[src/rtl/hazard_fwd_unit_pkg.sv]
// Shared encodings, slot record type and Tnew/Tuse helpers for the
// hazard/forwarding controller.
package hazard_fwd_unit_pkg;

    localparam int unsigned ADR_W  = 5;
    localparam int unsigned DATA_W = 32;
    localparam int unsigned T_W    = 2;

    localparam logic [T_W-1:0]   T_NONE   = 2'd3;
    localparam logic [T_W-1:0]   T_MAX    = 2'd2;
    localparam logic [ADR_W-1:0] REG_ZERO = '0;

    typedef struct packed {
        logic [ADR_W-1:0]  adr;
        logic [DATA_W-1:0] val;
        logic [T_W-1:0]    tnew;
        logic              ld;
    } slot_t;

    // Clamp a raw Tnew value to the 0..T_MAX range.
    function automatic logic [T_W-1:0] sat_t(input logic [4:0] t);
        return (t > 5'(T_MAX)) ? T_MAX : t[T_W-1:0];
    endfunction

    // A D-stage source must wait while its producer needs longer than its Tuse.
    function automatic logic src_stall(
        input logic [ADR_W-1:0] adr,
        input logic [T_W-1:0]   tuse,
        input logic [ADR_W-1:0] e_adr,
        input logic [T_W-1:0]   e_tnew,
        input logic [ADR_W-1:0] m_adr,
        input logic [T_W-1:0]   m_tnew
    );
        if (adr == REG_ZERO || tuse == T_NONE) return 1'b0;
        return ((adr == e_adr) && (e_tnew > tuse)) ||
               ((adr == m_adr) && (m_tnew > tuse));
    endfunction

endpackage

[src/rtl/hazard_fwd_unit_fwd_mux.sv]
// Address-match priority selector: youngest ready producer (E, then M,
// then W) wins; register zero always reads the raw value.
module fwd_mux
    import hazard_fwd_unit_pkg::*;
(
    input  logic [ADR_W-1:0]  src_adr,
    input  logic [DATA_W-1:0] raw,
    input  logic [ADR_W-1:0]  e_adr,
    input  logic [DATA_W-1:0] e_val,
    input  logic              e_rdy,
    input  logic [ADR_W-1:0]  m_adr,
    input  logic [DATA_W-1:0] m_val,
    input  logic              m_rdy,
    input  logic [ADR_W-1:0]  w_adr,
    input  logic [DATA_W-1:0] w_val,
    input  logic              w_rdy,
    output logic [DATA_W-1:0] fwd
);

    always_comb begin
        fwd = raw;
        if (src_adr != REG_ZERO) begin
            if (e_rdy && (e_adr == src_adr)) begin
                fwd = e_val;
            end else if (m_rdy && (m_adr == src_adr)) begin
                fwd = m_val;
            end else if (w_rdy && (w_adr == src_adr)) begin
                fwd = w_val;
            end
        end
    end

endmodule

[src/rtl/hazard_fwd_unit.sv]
// Five-stage MIPS hazard/forwarding controller: carries the E write record
// through M and W slots, drives the GRF write port, forwards and stalls.
module hazard_fwd_unit
    import hazard_fwd_unit_pkg::*;
#(
    parameter int unsigned NREG = 32
) (
    input  logic                      clk,
    input  logic                      reset,
    input  logic [$clog2(NREG)-1:0]   D_rs_adr,
    input  logic [$clog2(NREG)-1:0]   D_rt_adr,
    input  logic [1:0]                D_tuse_rs,
    input  logic [1:0]                D_tuse_rt,
    input  logic [31:0]               D_rs_reg,
    input  logic [31:0]               D_rt_reg,
    input  logic [$clog2(NREG)-1:0]   E_rs_adr,
    input  logic [$clog2(NREG)-1:0]   E_rt_adr,
    input  logic [31:0]               E_rs_reg,
    input  logic [31:0]               E_rt_reg,
    input  logic [$clog2(NREG)-1:0]   E_regw_adr,
    input  logic [31:0]               E_reg_write,
    input  logic [4:0]                E_T,
    input  logic [31:0]               E_alu_res,
    input  logic [$clog2(NREG)-1:0]   M_rt_adr,
    input  logic [31:0]               M_rt_reg,
    input  logic [31:0]               M_rdata,
    output logic                      stall,
    output logic [31:0]               D_rs_fwd,
    output logic [31:0]               D_rt_fwd,
    output logic [31:0]               E_rs_fwd,
    output logic [31:0]               E_rt_fwd,
    output logic [31:0]               M_rt_fwd,
    output logic                      W_we,
    output logic [$clog2(NREG)-1:0]   W_adr,
    output logic [31:0]               W_data
);

    slot_t m_q, m_d;
    slot_t w_q, w_d;

    logic [T_W-1:0] e_tnew;
    logic           e_rdy;
    logic           m_rdy;

    always_comb begin
        e_tnew = sat_t(E_T);
        e_rdy  = (E_T == 5'd0);
        m_rdy  = (m_q.tnew == 2'd0);

        // Tnew decrements by one per stage, floored at zero.
        m_d.adr  = E_regw_adr;
        m_d.tnew = (e_tnew == 2'd0) ? 2'd0 : e_tnew - 2'd1;
        m_d.val  = e_rdy ? E_reg_write : E_alu_res;
        m_d.ld   = (e_tnew >= T_MAX);

        w_d.adr  = m_q.adr;
        w_d.val  = m_q.ld ? M_rdata : m_q.val;
        w_d.tnew = 2'd0;
        w_d.ld   = 1'b0;
    end

    always_ff @(posedge clk or negedge reset) begin
        if (!reset) begin
            m_q <= '0;
            w_q <= '0;
        end else begin
            m_q <= m_d;
            w_q <= w_d;
        end
    end

    always_comb begin
        stall = src_stall(D_rs_adr, D_tuse_rs, E_regw_adr, e_tnew, m_q.adr, m_q.tnew) |
                src_stall(D_rt_adr, D_tuse_rt, E_regw_adr, e_tnew, m_q.adr, m_q.tnew);
        W_we   = (w_q.adr != REG_ZERO);
        W_adr  = w_q.adr;
        W_data = w_q.val;
    end

    fwd_mux u_d_rs (
        .src_adr(D_rs_adr), .raw(D_rs_reg),
        .e_adr(E_regw_adr), .e_val(E_reg_write), .e_rdy(e_rdy),
        .m_adr(m_q.adr),    .m_val(m_q.val),     .m_rdy(m_rdy),
        .w_adr(w_q.adr),    .w_val(w_q.val),     .w_rdy(1'b1),
        .fwd(D_rs_fwd)
    );

    fwd_mux u_d_rt (
        .src_adr(D_rt_adr), .raw(D_rt_reg),
        .e_adr(E_regw_adr), .e_val(E_reg_write), .e_rdy(e_rdy),
        .m_adr(m_q.adr),    .m_val(m_q.val),     .m_rdy(m_rdy),
        .w_adr(w_q.adr),    .w_val(w_q.val),     .w_rdy(1'b1),
        .fwd(D_rt_fwd)
    );

    // E and M consumers cannot take the E-stage early value; that lane is disabled.
    fwd_mux u_e_rs (
        .src_adr(E_rs_adr), .raw(E_rs_reg),
        .e_adr(E_regw_adr), .e_val(E_reg_write), .e_rdy(1'b0),
        .m_adr(m_q.adr),    .m_val(m_q.val),     .m_rdy(m_rdy),
        .w_adr(w_q.adr),    .w_val(w_q.val),     .w_rdy(1'b1),
        .fwd(E_rs_fwd)
    );

    fwd_mux u_e_rt (
        .src_adr(E_rt_adr), .raw(E_rt_reg),
        .e_adr(E_regw_adr), .e_val(E_reg_write), .e_rdy(1'b0),
        .m_adr(m_q.adr),    .m_val(m_q.val),     .m_rdy(m_rdy),
        .w_adr(w_q.adr),    .w_val(w_q.val),     .w_rdy(1'b1),
        .fwd(E_rt_fwd)
    );

    fwd_mux u_m_rt (
        .src_adr(M_rt_adr), .raw(M_rt_reg),
        .e_adr(E_regw_adr), .e_val(E_reg_write), .e_rdy(1'b0),
        .m_adr(m_q.adr),    .m_val(m_q.val),     .m_rdy(1'b0),
        .w_adr(w_q.adr),    .w_val(w_q.val),     .w_rdy(1'b1),
        .fwd(M_rt_fwd)
    );

endmodule
[config.mk]
export PLATFORM = ihp-sg13g2
export DESIGN_NAME = hazard_fwd_unit
export DESIGN_NICKNAME = d
export VERILOG_FILES = /design/src/rtl/hazard_fwd_unit_pkg.sv /design/src/rtl/hazard_fwd_unit_fwd_mux.sv /design/src/rtl/hazard_fwd_unit.sv
export SDC_FILE = /design/constraint.sdc
export NUM_CORES = 1
export LEC_CHECK = 0
export ABC_AREA = 1
export BUFFER_PORTS_ARGS = -buffer_cell sg13g2_buf_4
export CAP_MARGIN = 15
export CORE_MARGIN = 20
export CORE_UTILIZATION = 41
export CTS_CLUSTER_DIAMETER = 120
export DETAILED_ROUTE_END_ITERATION = 16
export GPL_TIMING_DRIVEN = 0
export PLACE_DENSITY = 0.7
export SYNTH_ARGS = -nofsm -noshare
export SYNTH_HDL_FRONTEND = slang
export SYNTH_SLANG_ARGS = --single-unit
[constraint.sdc]
create_clock -name clk -period 1.4 [get_ports clk]
set_input_delay 0.28 -clock clk [delete_from_list [all_inputs] [get_ports clk]]
set_output_delay 0.28 -clock clk [all_outputs]
set_load 0.03 [all_outputs]
; ---- After elaboration in Yosys (flattened, before gate mapping)
; Index checks and enable logic that the tools add are counted.
[totals]
register_bits = 77
inputBits = 297
output_inout_bits = 199
[classes]
n_addsub = 1
order_cmp = 6
n_eq_ne = 17
muxes = 26
n_bitwise = 1
n_reduce_logical = 25
[op_table]
columns = operator, n
row1 = 32-bit 2-to-1 mux, 18
row2 = 5-bit == test, 15
row3 = 5-bit nonzero test, 6
row4 = 5-bit logical NOT, 3
row5 = 1-bit logical AND, 10
row6 = 2-bit > comparator, 4
row7 = 1-bit 2-to-1 mux, 6
row8 = "5-bit by 2-bit > comparator with 1-bit output, second input constant", 1
row9 = "2-bit == test, second input constant", 2
row10 = 2-bit logical NOT, 2
row11 = 1-bit logical OR, 4
row12 = 2-bit 2-to-1 mux, 2
row13 = "2-bit >= comparator, second input constant", 1
row14 = "2-bit by 1-bit subtractor with 2-bit output, second input constant", 1
row15 = 1-bit OR, 1

; ---- Logic depth before layout (Yosys ltp)
; Gate-level depths: netlist (run 1).
[depth]
depth_word = 7
depth_mapped = 13
depth_no_buf = 11

; ---- Hierarchy
; Synthesis (run 1) repeated with hierarchy kept, for this count alone.
[hier_totals]
cells_unflattened = 2679
area_unflattened_um2 = 24376.1
[by_module_without_submodules]
columns = mod, instances, cells_per_inst, area_per_inst_um2, seq_area_each_um2
row1 = fwd_mux, 5, 493, 3753.9, 0.0
row2 = hazard_fwd_unit, 1, 214, 5606.5, 3674.2

; ---- Worst setup path after synthesis (run 1)
; No wires, ideal clock.
[synth_timing]
path_type = reg2out
start = register w_q (netlist bit W_adr[4])
end = output port M_rt_fwd[0]
t_arrival_ps = 1256
required_time_ps = 1120
setup_slack_ps = -136
path_stages_with_launch = 10
path_buffers = 3
cell_sequence = dfrbpq_1 buf_4 inv_1 nand2b_1 nor4_1 inv_1 nand4_1 buf_4 buf_2 o21ai_1
[synth_between]
elab_chain_cells = 3
[synth_rtl]
columns = item, line
row1 = from (decl), hazard_fwd_unit.sv:39  ; slot_t w_q, w_d;
row2 = from (signal assigned), hazard_fwd_unit.sv:68  ; w_q <= w_d;
row3 = 5-bit == test, hazard_fwd_unit_fwd_mux.sv:27  ; end else if (w_rdy && (w_adr == src_adr)) begin
row4 = 32-bit 2-to-1 mux, hazard_fwd_unit_fwd_mux.sv:27
row5 = 32-bit 2-to-1 mux, hazard_fwd_unit_fwd_mux.sv:22  ; if (src_adr != REG_ZERO) begin
row6 = to (decl), hazard_fwd_unit.sv:32  ; output logic [31:0] M_rt_fwd,
; Every way passes these cells.

; ---- Final worst setup path (run 1)
[layout_timing]
start = register w_q (netlist bit W_adr[0])
end = output port D_rs_fwd[8]
[layout_between]
elab_chain_cells = 5
[layout_rtl]
columns = item, line
row1 = 5-bit == test, hazard_fwd_unit_fwd_mux.sv:27
row2 = 32-bit 2-to-1 mux, hazard_fwd_unit_fwd_mux.sv:27
row3 = 32-bit 2-to-1 mux, hazard_fwd_unit_fwd_mux.sv:25  ; end else if (m_rdy && (m_adr == src_adr)) begin
row4 = 32-bit 2-to-1 mux, hazard_fwd_unit_fwd_mux.sv:23  ; if (e_rdy && (e_adr == src_adr)) begin
row5 = 32-bit 2-to-1 mux, hazard_fwd_unit_fwd_mux.sv:22
row6 = to (decl), hazard_fwd_unit.sv:28  ; output logic [31:0] D_rs_fwd,
; Every way passes these cells.

==> impl_metrics.toml, run 1 <==
[power]
ir_drop_mv = 7.030
power_switching_mw = 2.586
leakagePower_nw = 932.6
power_density_nw_per_um2 = 294.7
clockPowerShare_pct = 30.3
switching_share_pct = 28.80
p_int_mw = 6.394
p_seq_share_pct = 34.1
combPwrFrac_pct = 35.6

[logic_synthesis]
ys_top_cells_by_area = "dfrbpq_1 22%, nand2_1 19%, nand3_1 9.0%, o21ai_1 8.9%, a21oi_1 5.6%"
avgSynthCellArea_um2 = 10.86
synth_cell_types = 29
yosys_warnings = 1
synth_nets = 1831
syn_area_um2 = 16670
synth.most_common_cell = "nand2_1"
syn_inst = 1534
synth_top_area_share_pct = 22.05
yosysTopAreaCell = "dfrbpq_1"
ys_seq_elements = 75
synth_flop_cell = "dfrbpq_1"
ys_seq_area_share_pct = 22.05
synth_common_cells = "428 x nand2_1, 166 x nand3_1, 164 x o21ai_1"

[detailed_routing]
ant_nets = 0
drt_iter0_drc = 1232
firstDrtPassIters = 5
drt-wirelength-per-cell_um = 35.43
drc = 0
wl_um = 80210
vias = 13558
drt-vias-per-instance = 5.989

[sta]
worst_pin_slew_ns = 0.2962
final.period_utilization_pct = 142.8
fin_skew_ns = 0.005877
max_freq_mhz = 500.3
hold_viol_final = 0
finalSetupViolCount = 161
layout_min_cycle_time_ns = 1.999
rsz0062_at_grt = "true"
worst_slack_ns = -0.5988
whs_ns = 0.07266
relSlewSlack_pct = 88.19
slew_viol_final = 0
drv_fanout = 1

[clock_tree]
cts_tree = "done"
clk_pin_slew_worst_paths_ns = 0.03
cts.sinks = 75
htree_levels = 4
clockBufferDepth = 2
hold_buffers = 0
root_buffer = "buf_8"
worstSkewPairLatency_ns = 0.31
cts-buffers-inserted = 17

[global_routing]
grt_pass1_wl_um = 111900
antenna_found_initial = 0
grt-ovfl-total = 0
grt_max_degree = 17
globalRouteTotalUtil_pct = 17.63
grt_pass1_vias = 13381

[placed_design]
place.gp.congestion = 0.6228
dp.cells = 2150
hpwl_um = 65100
portBuffers = 494
post_dp_cell_area_um2 = 25120
dp_slack_ns = -0.8285

[worst_setup_path]
start_kind = "flip-flop"
crit_path_end_kind = "output port"
required_ns = 1.12
crit_arrival_ns = 1.72
crit_type = "reg -> out"
cp_max_fo = 8

[die]
die_x_um = 241.6
initial_core_util_pct = 42.16
fp.coreArea_um2 = 39530
die-area_um2 = 58380
taps = 0
die_h_um = 241.6
row_count = 52
ioPinCount = 496

[layout]
diodes = 0
stdcell_count = 2264
design_area_um2 = 30480
fillers = 1794
nets = 2548
area_growth_pct = 82.89
drive_above_1_share_pct = 47.97

[worst_hold_path]
hold_class = "in -> reg"

[flow_run]
cap_violations = 0

[run_status]
violations = "max-fanout violations, negative setup slack"
outcome = "finished with violations"
## worst max-delay path: stages (launching register included)
cell and delay [ns]:
dfrbpq_2 0.23, xnor2_1 0.12, nand2_1 0.08, nor2_2 0.10
buf_8 0.11, nand2_2 0.15, buf_8 0.13, buf_16 0.08
nand2b_1 0.05, nand3_1 0.10, nand2_1 0.07, nand2_2 0.05
nand2_2 0.05, buf_8 0.09
## power groups by stage
stage	Combinational, mW	Sequential (mW)	Clock (mW)
3_5_place_dp	2.66	3.07	0
2_1_floorplan	1.20	3.11	0
4_1_cts	3.08	3.06	2.71
3_3_place_gp	2.58	3.07	0
6_report	3.20	3.06	2.72
5_1_grt	3.36	3.07	2.81
## per-stage QoR
step	utilization, %	power (mW)	setup TNS [ns]
floorplan	-	4.314	-0.3080
global placement	61.31	5.643	-40.82
global route	77.10	9.242	-101.12
detailed placement	63.55	5.733	-107.87
CTS	75.43	8.848	-81.44
finish	77.10	8.981	-82.00
## layer usage
layer | track usage (%) | share of wire (%) | wire length [um]
Metal2 | 41.55 | 46 | 36880
Metal5 | 0.4028 | 0.88 | 707
Metal4 | 1.452 | 8.1 | 6536
Metal3 | 28.61 | 45 | 36080
## kinds of logic (layout without fill, tap and decap cells)
group           count (synthesis)  after routing  synth area share (%)
compound gates                298            298                 17.22
xor+xnor                       46             46                 4.007
buf+inv                       237            967                 12.64
flops                          75             75                 22.05
simple gates                  878            878                 44.08
## timing repair
| item | 4_1_cts | 5_1_grt |
|---|---|---|
| gates resized for setup | 430 | 93 |
| setup buffers | 74 | 20 |
| pin swaps | 95 | 57 |
| setup endpoints to repair | 161 | 178 |
## state kept, by name, indices dropped and copies added (netlist names)
signal,flops
W_data,32
W_adr,5
m_q,38
## layout make-up
class,count,area (um^2),share of cell area (%)
Buffer,117,2150,7.054
Multi-Input combinational cell,1222,11630,38.17
Clock inverter,5,27.22,0.08930
Timing Repair Buffer,705,11520,37.78
Sequential cell,75,3692,12.11
Inverter,113,636.9,2.090
Clock buffer,27,821.9,2.697
## path summary, 6_finish.rpt
| kind | cells past startpoint | start | slack [ns] | endpoint |
|---|---|---|---|---|
| min reg2reg | 0 | m_q[38] | 0.26 | W_adr[3] |
| max in group asynchronous | 4 | reset | 0.36 | W_adr[0] |
| min | 1 | E_regw_adr[2] | 0.07 | m_q[37] |
| max | 13 | W_adr[0] | -0.60 | D_rs_fwd[8] |
| min in group asynchronous | 2 | reset | 0.43 | m_q[6] |
| max reg2reg | 7 | m_q[0] | 0.09 | W_data[21] |
## cells in the final DEF, fill, tap and decap left out
master and n:
a21oi_2 31, a21oi_1 101, nand4_1 4, nand2_2 229, nor4_2 3, nor2b_1 3, dfrbpq_2 10, nand2_1 277
buf_4 454, o21ai_1 164, xnor2_1 25, nand2b_2 31, nor3_2 2, inv_4 3, buf_1 130, xor2_1 21
buf_8 136, nand3_1 166, nor2_2 55, nor4_1 2, inv_2 3, nor2_1 66, buf_16 71, inv_1 112
dfrbpq_1 65, a22oi_1 2, and2_1 1, or2_1 1, buf_2 58, nand2b_1 38
No activity file was read; power rests on OpenSTA's default activity.
==> inputs of run 2 (changes only) <==
--- a/config.mk
+++ b/config.mk
@@ -6,7 +6,7 @@
 export NUM_CORES = 1
 export LEC_CHECK = 0
 export ABC_AREA = 1
-export BUFFER_PORTS_ARGS = -buffer_cell sg13g2_buf_4
+export BUFFER_PORTS_ARGS = -buffer_cell sg13g2_buf_2
 export CAP_MARGIN = 15
 export CORE_MARGIN = 20
 export CORE_UTILIZATION = 41
==> impl_metrics.toml, run 2 (same netlist as run 1, synthesis figures left out) <==
[sta]
layout_min_cycle_time_ns = 2.065
fin_skew_ns = 0.02159
final.period_utilization_pct = 147.5
relSlewSlack_pct = 88.82
slew_viol_final = 0
worst_pin_slew_ns = 0.2804
max_freq_mhz = 484.4
rsz0062_at_grt = "true"
hold_viol_final = 0
drv_fanout = 1
worst_slack_ns = -0.6646
whs_ns = 0.09284
finalSetupViolCount = 162

[layout]
final_common_cell = "buf_2"
area_growth_pct = 75.56
final_cell_mix = "453 x buf_2, 271 x nand2_2, 235 x nand2_1"
stdcell_count = 2285
fillers = 1852
nets = 2570
diodes = 0
top_register = "m_q"
largest_register_ffs = 38
drive_above_1_share_pct = 49.76
design_area_um2 = 29260

[die]
taps = 0
row_count = 52
fp.coreArea_um2 = 39530
die-area_um2 = 58380
initial_core_util_pct = 42.16
ioPinCount = 496
die_h_um = 241.6
die_x_um = 241.6

[clock_tree]
root_buffer = "buf_8"
cts.sinks = 75
cts_tree = "done"
worstSkewPairLatency_ns = 0.32
clockBufferDepth = 2
clk_pin_slew_worst_paths_ns = 0.03
hold_buffers = 0
htree_levels = 4
cts-buffers-inserted = 17

[placed_design]
post_dp_cell_area_um2 = 22430
dp_slack_ns = -0.8760
hpwl_um = 63460
dp.cells = 2150
portBuffers = 494
place.gp.congestion = 0.6317

[global_routing]
grt_pass1_wl_um = 110100
grt-ovfl-total = 0
globalRouteTotalUtil_pct = 17.25
antenna_found_initial = 0
grt_max_degree = 17
grt_pass1_vias = 13238

[detailed_routing]
drt_iter0_drc = 1399
dr.max_layer_used = "Metal5"
metal4_length_um = 7578
firstDrtPassIters = 5
vias = 14116
wl_metal3_um = 35810
drt-metal2-wl_um = 37240
drt-vias-per-instance = 6.178
drc = 0
wl_um = 81000
drt-wirelength-per-cell_um = 35.45
ant_nets = 0

[power]
p_seq_share_pct = 34.9
p_int_mw = 6.172
p_total_mw = 8.767
combPwrFrac_pct = 34.4
power_density_nw_per_um2 = 299.7
switching_share_pct = 29.59
clockPowerShare_pct = 30.8
leakagePower_nw = 979.8
ir_drop_mv = 13.48
power_switching_mw = 2.594

[worst_setup_path]
crit_path_end_kind = "flip-flop"
crit_type = "reg -> reg"
slowest_delay_ns = 0.19
start_kind = "flip-flop"
required_ns = 1.58
cpMostUsedCell = "buf_1"
cp_max_fo = 2
cp_slowest_cell = "dfrbpq_2"
crit_arrival_ns = 2.25

[flow_run]
cap_violations = 0

[run_status]
outcome = "finished with violations"
violations = "max-fanout violations, negative setup slack"

[worst_hold_path]
hold_class = "in -> reg"
==> run 2: cell count changes in the layout (fill, tap and decap cells not counted), moves of 10 or more <==
cell and change:
buf_4 -400, buf_2 +395, nand2_1 -42, nand2_2 +42, buf_16 +14, nor2_1 +12
nor2_2 -12, buf_8 +10
==> run 2: final timing paths <==
| kind | startpoint | end | slack [ns] | cells after the start |
|---|---|---|---|---|
| max | m_q[36] | W_adr[1] | -0.66 | 25 |
| min | E_regw_adr[1] | m_q[36] | 0.09 | 1 |
| max reg2reg | m_q[36] | W_adr[1] | -0.66 | 25 |
| min reg2reg | m_q[37] | W_adr[2] | 0.26 | 0 |
| max in group asynchronous | reset | W_data[2] | 0.07 | 5 |
| min in group asynchronous | reset | W_data[31] | 0.42 | 2 |
==> run 2: final cells by class <==
| class | instances | area, um^2 | area share, % |
|---|---|---|---|
| Clock inverter | 5 | 27.22 | 0.09302 |
| Clock buffer | 26 | 814.7 | 2.784 |
| Inverter | 113 | 633.2 | 2.164 |
| Multi-Input combinational cell | 1222 | 11750 | 40.17 |
| Timing Repair Buffer | 734 | 10200 | 34.87 |
| Buffer | 110 | 2136 | 7.299 |
| Sequential cell | 75 | 3692 | 12.62 |
==> run 2: stage by stage <==
stage / TNS [ns] / util (%)
after floorplan: -0.3080 / -
after CTS: -78.65 / 71.04
final: -82.69 / 74.01
after global routing: -96.37 / 74.01
after detailed placement: -112.57 / 56.75
after global placement: -55.34 / 54.51
==> run 2: worst max-delay path, delay by kind of cell (launching register included) <==
kind / cells / cell delay, ns
buffers and inverters: 25 / 1.78
DFF: 1 / 0.19
==> run 2: power by group through the flow <==
stage                     clock network, mW  registers [mW]  logic (mW)
final                                  2.70            3.06        3.02
after global routing                   2.80            3.06        3.17
after CTS                              2.70            3.05        2.84
after detailed placement                  0            3.07        2.28
after global placement                    0            3.07        2.19
after floorplan                           0            3.11        1.20
==> run 2: routing by layer <==
layer	up-vias	GRT usage, %
Metal1	6463	-
Metal2	6672	41.18
Metal3	944	27.70
Metal4	37	1.744
Metal5	-	0
==> run 2: repair_timing <==
item,in CTS,in global routing
endpoints found under the hold margin,0,0
gates resized for setup,571,158
pin swaps,87,99
setup buffers,80,60
setup endpoints to repair,161,162
==> inputs of run 3 (changes only) <==
--- a/config.mk
+++ b/config.mk
@@ -8,6 +8,7 @@
 export ABC_AREA = 1
 export BUFFER_PORTS_ARGS = -buffer_cell sg13g2_buf_2
 export CAP_MARGIN = 15
+export CORE_ASPECT_RATIO = 1.5
 export CORE_MARGIN = 20
 export CORE_UTILIZATION = 41
 export CTS_CLUSTER_DIAMETER = 120
==> impl_metrics.toml, run 3 (same netlist as run 1, synthesis figures left out) <==
[layout]
area_growth_pct = 80.28
top_register = "m_q"
drive_above_1_share_pct = 50.24
finish.utilization_pct = 75.65
diodes = 0
fillers = 1743
final_common_cell = "buf_2"
largest_register_ffs = 38
nets = 2573
final_cell_mix = "458 x buf_2, 261 x nand2_2, 245 x nand2_1"

[power]
power_density_nw_per_um2 = 292.5
leakagePower_nw = 981.4
ir_drop_mv = 14.07
p_total_mw = 8.789

[worst_hold_path]
hold_class = "in -> reg"
hold_depth = 1

[global_routing]
grt_pass1_vias = 13400
antenna_found_initial = 0
grt-ovfl-total = 0
grt_max_degree = 17
grt_pass1_wl_um = 111100
globalRouteTotalUtil_pct = 17.55

[worst_setup_path]
worstPathCellList = "buf_8, xnor2_1, nand2_1, nor2_2, nand2_2, buf_2, o21ai_1, buf_8, buf_1, buf_8, buf_8, nand3_1, nand2_2, buf_8"
path_delay_family = "buffers and inverters"
cp_slowest_cell = "dfrbpq_2"
slowest_delay_ns = 0.19
cpMostUsedCell = "buf_8"
start_kind = "flip-flop"
critical_path_buf_inv_count = 7
crit_arrival_ns = 1.81
reg2reg_slack_ns = 0.11
cp_num_cells = 14
cp_max_fo = 8
worstRegToRegCells = 7
crit_type = "reg -> out"
required_ns = 1.12
crit_path_end_kind = "output port"

[die]
die-area_um2 = 58710
row_count = 64
die_h_um = 286.9
initial_core_util_pct = 41.96
taps = 0
ioPinCount = 496
die_x_um = 204.6
fp.coreArea_um2 = 39710

[clock_tree]
cts_tree = "done"
root_buffer = "buf_8"
cts-buffers-inserted = 17
worstSkewPairLatency_ns = 0.30
cts.sinks = 75
clk_pin_slew_worst_paths_ns = 0.03
clockBufferDepth = 2
hold_buffers = 0
htree_levels = 4

[sta]
max_freq_mhz = 477.9
layout_min_cycle_time_ns = 2.092
finalSetupViolCount = 162
hold_viol_final = 0
drv_fanout = 1
worst_pin_slew_ns = 0.3131
worst_slack_ns = -0.6923
slew_viol_final = 0
rsz0062_at_grt = "true"
fin_skew_ns = 0.006744
relSlewSlack_pct = 87.51
final.period_utilization_pct = 149.5

[detailed_routing]
ant_nets = 0
firstDrtPassIters = 5
drt-vias-per-instance = 6.275
drt-wirelength-per-cell_um = 36.22
drt_iter0_drc = 1404
wl_um = 82910
vias = 14364
drc = 0

[placed_design]
hpwl_um = 64100
dp_slack_ns = -0.8577
portBuffers = 494
place.gp.congestion = 0.6150

[flow_run]
cap_violations = 0

[run_status]
outcome = "finished with violations"
violations = "max-fanout violations, negative setup slack"
## run 3: power breakdown
part           switching, mW  internal, mW
combinational           1.61          1.44
sequential            0.0885          2.97
clock                  0.876          1.80
total                   2.58          6.21
## run 3: area by class of cell
class / count / area, um^2 / share of cell area (%)
multi-input cells: 1222 / 11710 / 38.97
clock buffers: 27 / 821.9 / 2.736
flip-flops and latches: 75 / 3692 / 12.29
repair buffers: 736 / 10740 / 35.76
plain buffers: 111 / 2420 / 8.056
clock inverters: 5 / 27.22 / 0.09059
inverters: 113 / 631.4 / 2.102
## run 3: layer usage
| layer | wire length (um) | vias up | GRT usage (%) | share of wire (%) |
|---|---|---|---|---|
| Metal5 | 170 | - | 0 | 0.21 |
| Metal4 | 10810 | 32 | 3.280 | 13 |
| Metal3 | 32670 | 1117 | 24.69 | 39 |
| Metal2 | 39260 | 6741 | 44.96 | 47 |
| Metal1 | - | 6474 | - | - |
## run 3: path summary, 6_finish.rpt
kind / start / end
max reg2reg: m_q[0] / W_data[24]
min: E_regw_adr[2] / m_q[37]
min reg2reg: m_q[36] / W_adr[1]
min in group asynchronous: reset / W_data[19]
max: m_q[36] / E_rs_fwd[26]
max in group asynchronous: reset / m_q[10]
## run 3: worst register-to-register path: stages (launching register included)
cell      delay [ns]
dfrbpq_1        0.17
buf_4           0.11
buf_1           0.16
buf_2           0.19
buf_1           0.19
buf_2           0.19
nand2_1         0.09
o21ai_1         0.06
## run 3: through the flow
stage / std cells / TNS, ns / instance area (um^2) / hold WS [ns]
after floorplan: 1534 / -0.3080 / 17070 / 0.2119
after global placement: 2028 / -59.38 / 21550 / 0.2146
after detailed placement: 2149 / -115.15 / 22430 / 0.2147
after CTS: 2270 / -86.26 / 28880 / 0.06937
after global routing: 2289 / -107.66 / 30040 / 0.05195
final: 2289 / -88.45 / 30040 / 0.09122
## run 3: repair_timing
| action | in CTS | in global routing |
|---|---|---|
| setup buffers | 102 | 45 |
| setup endpoints to repair | 161 | 188 |
| resized for setup | 616 | 142 |
| endpoints found under the hold margin | 0 | 0 |
| pin swaps | 112 | 105 |
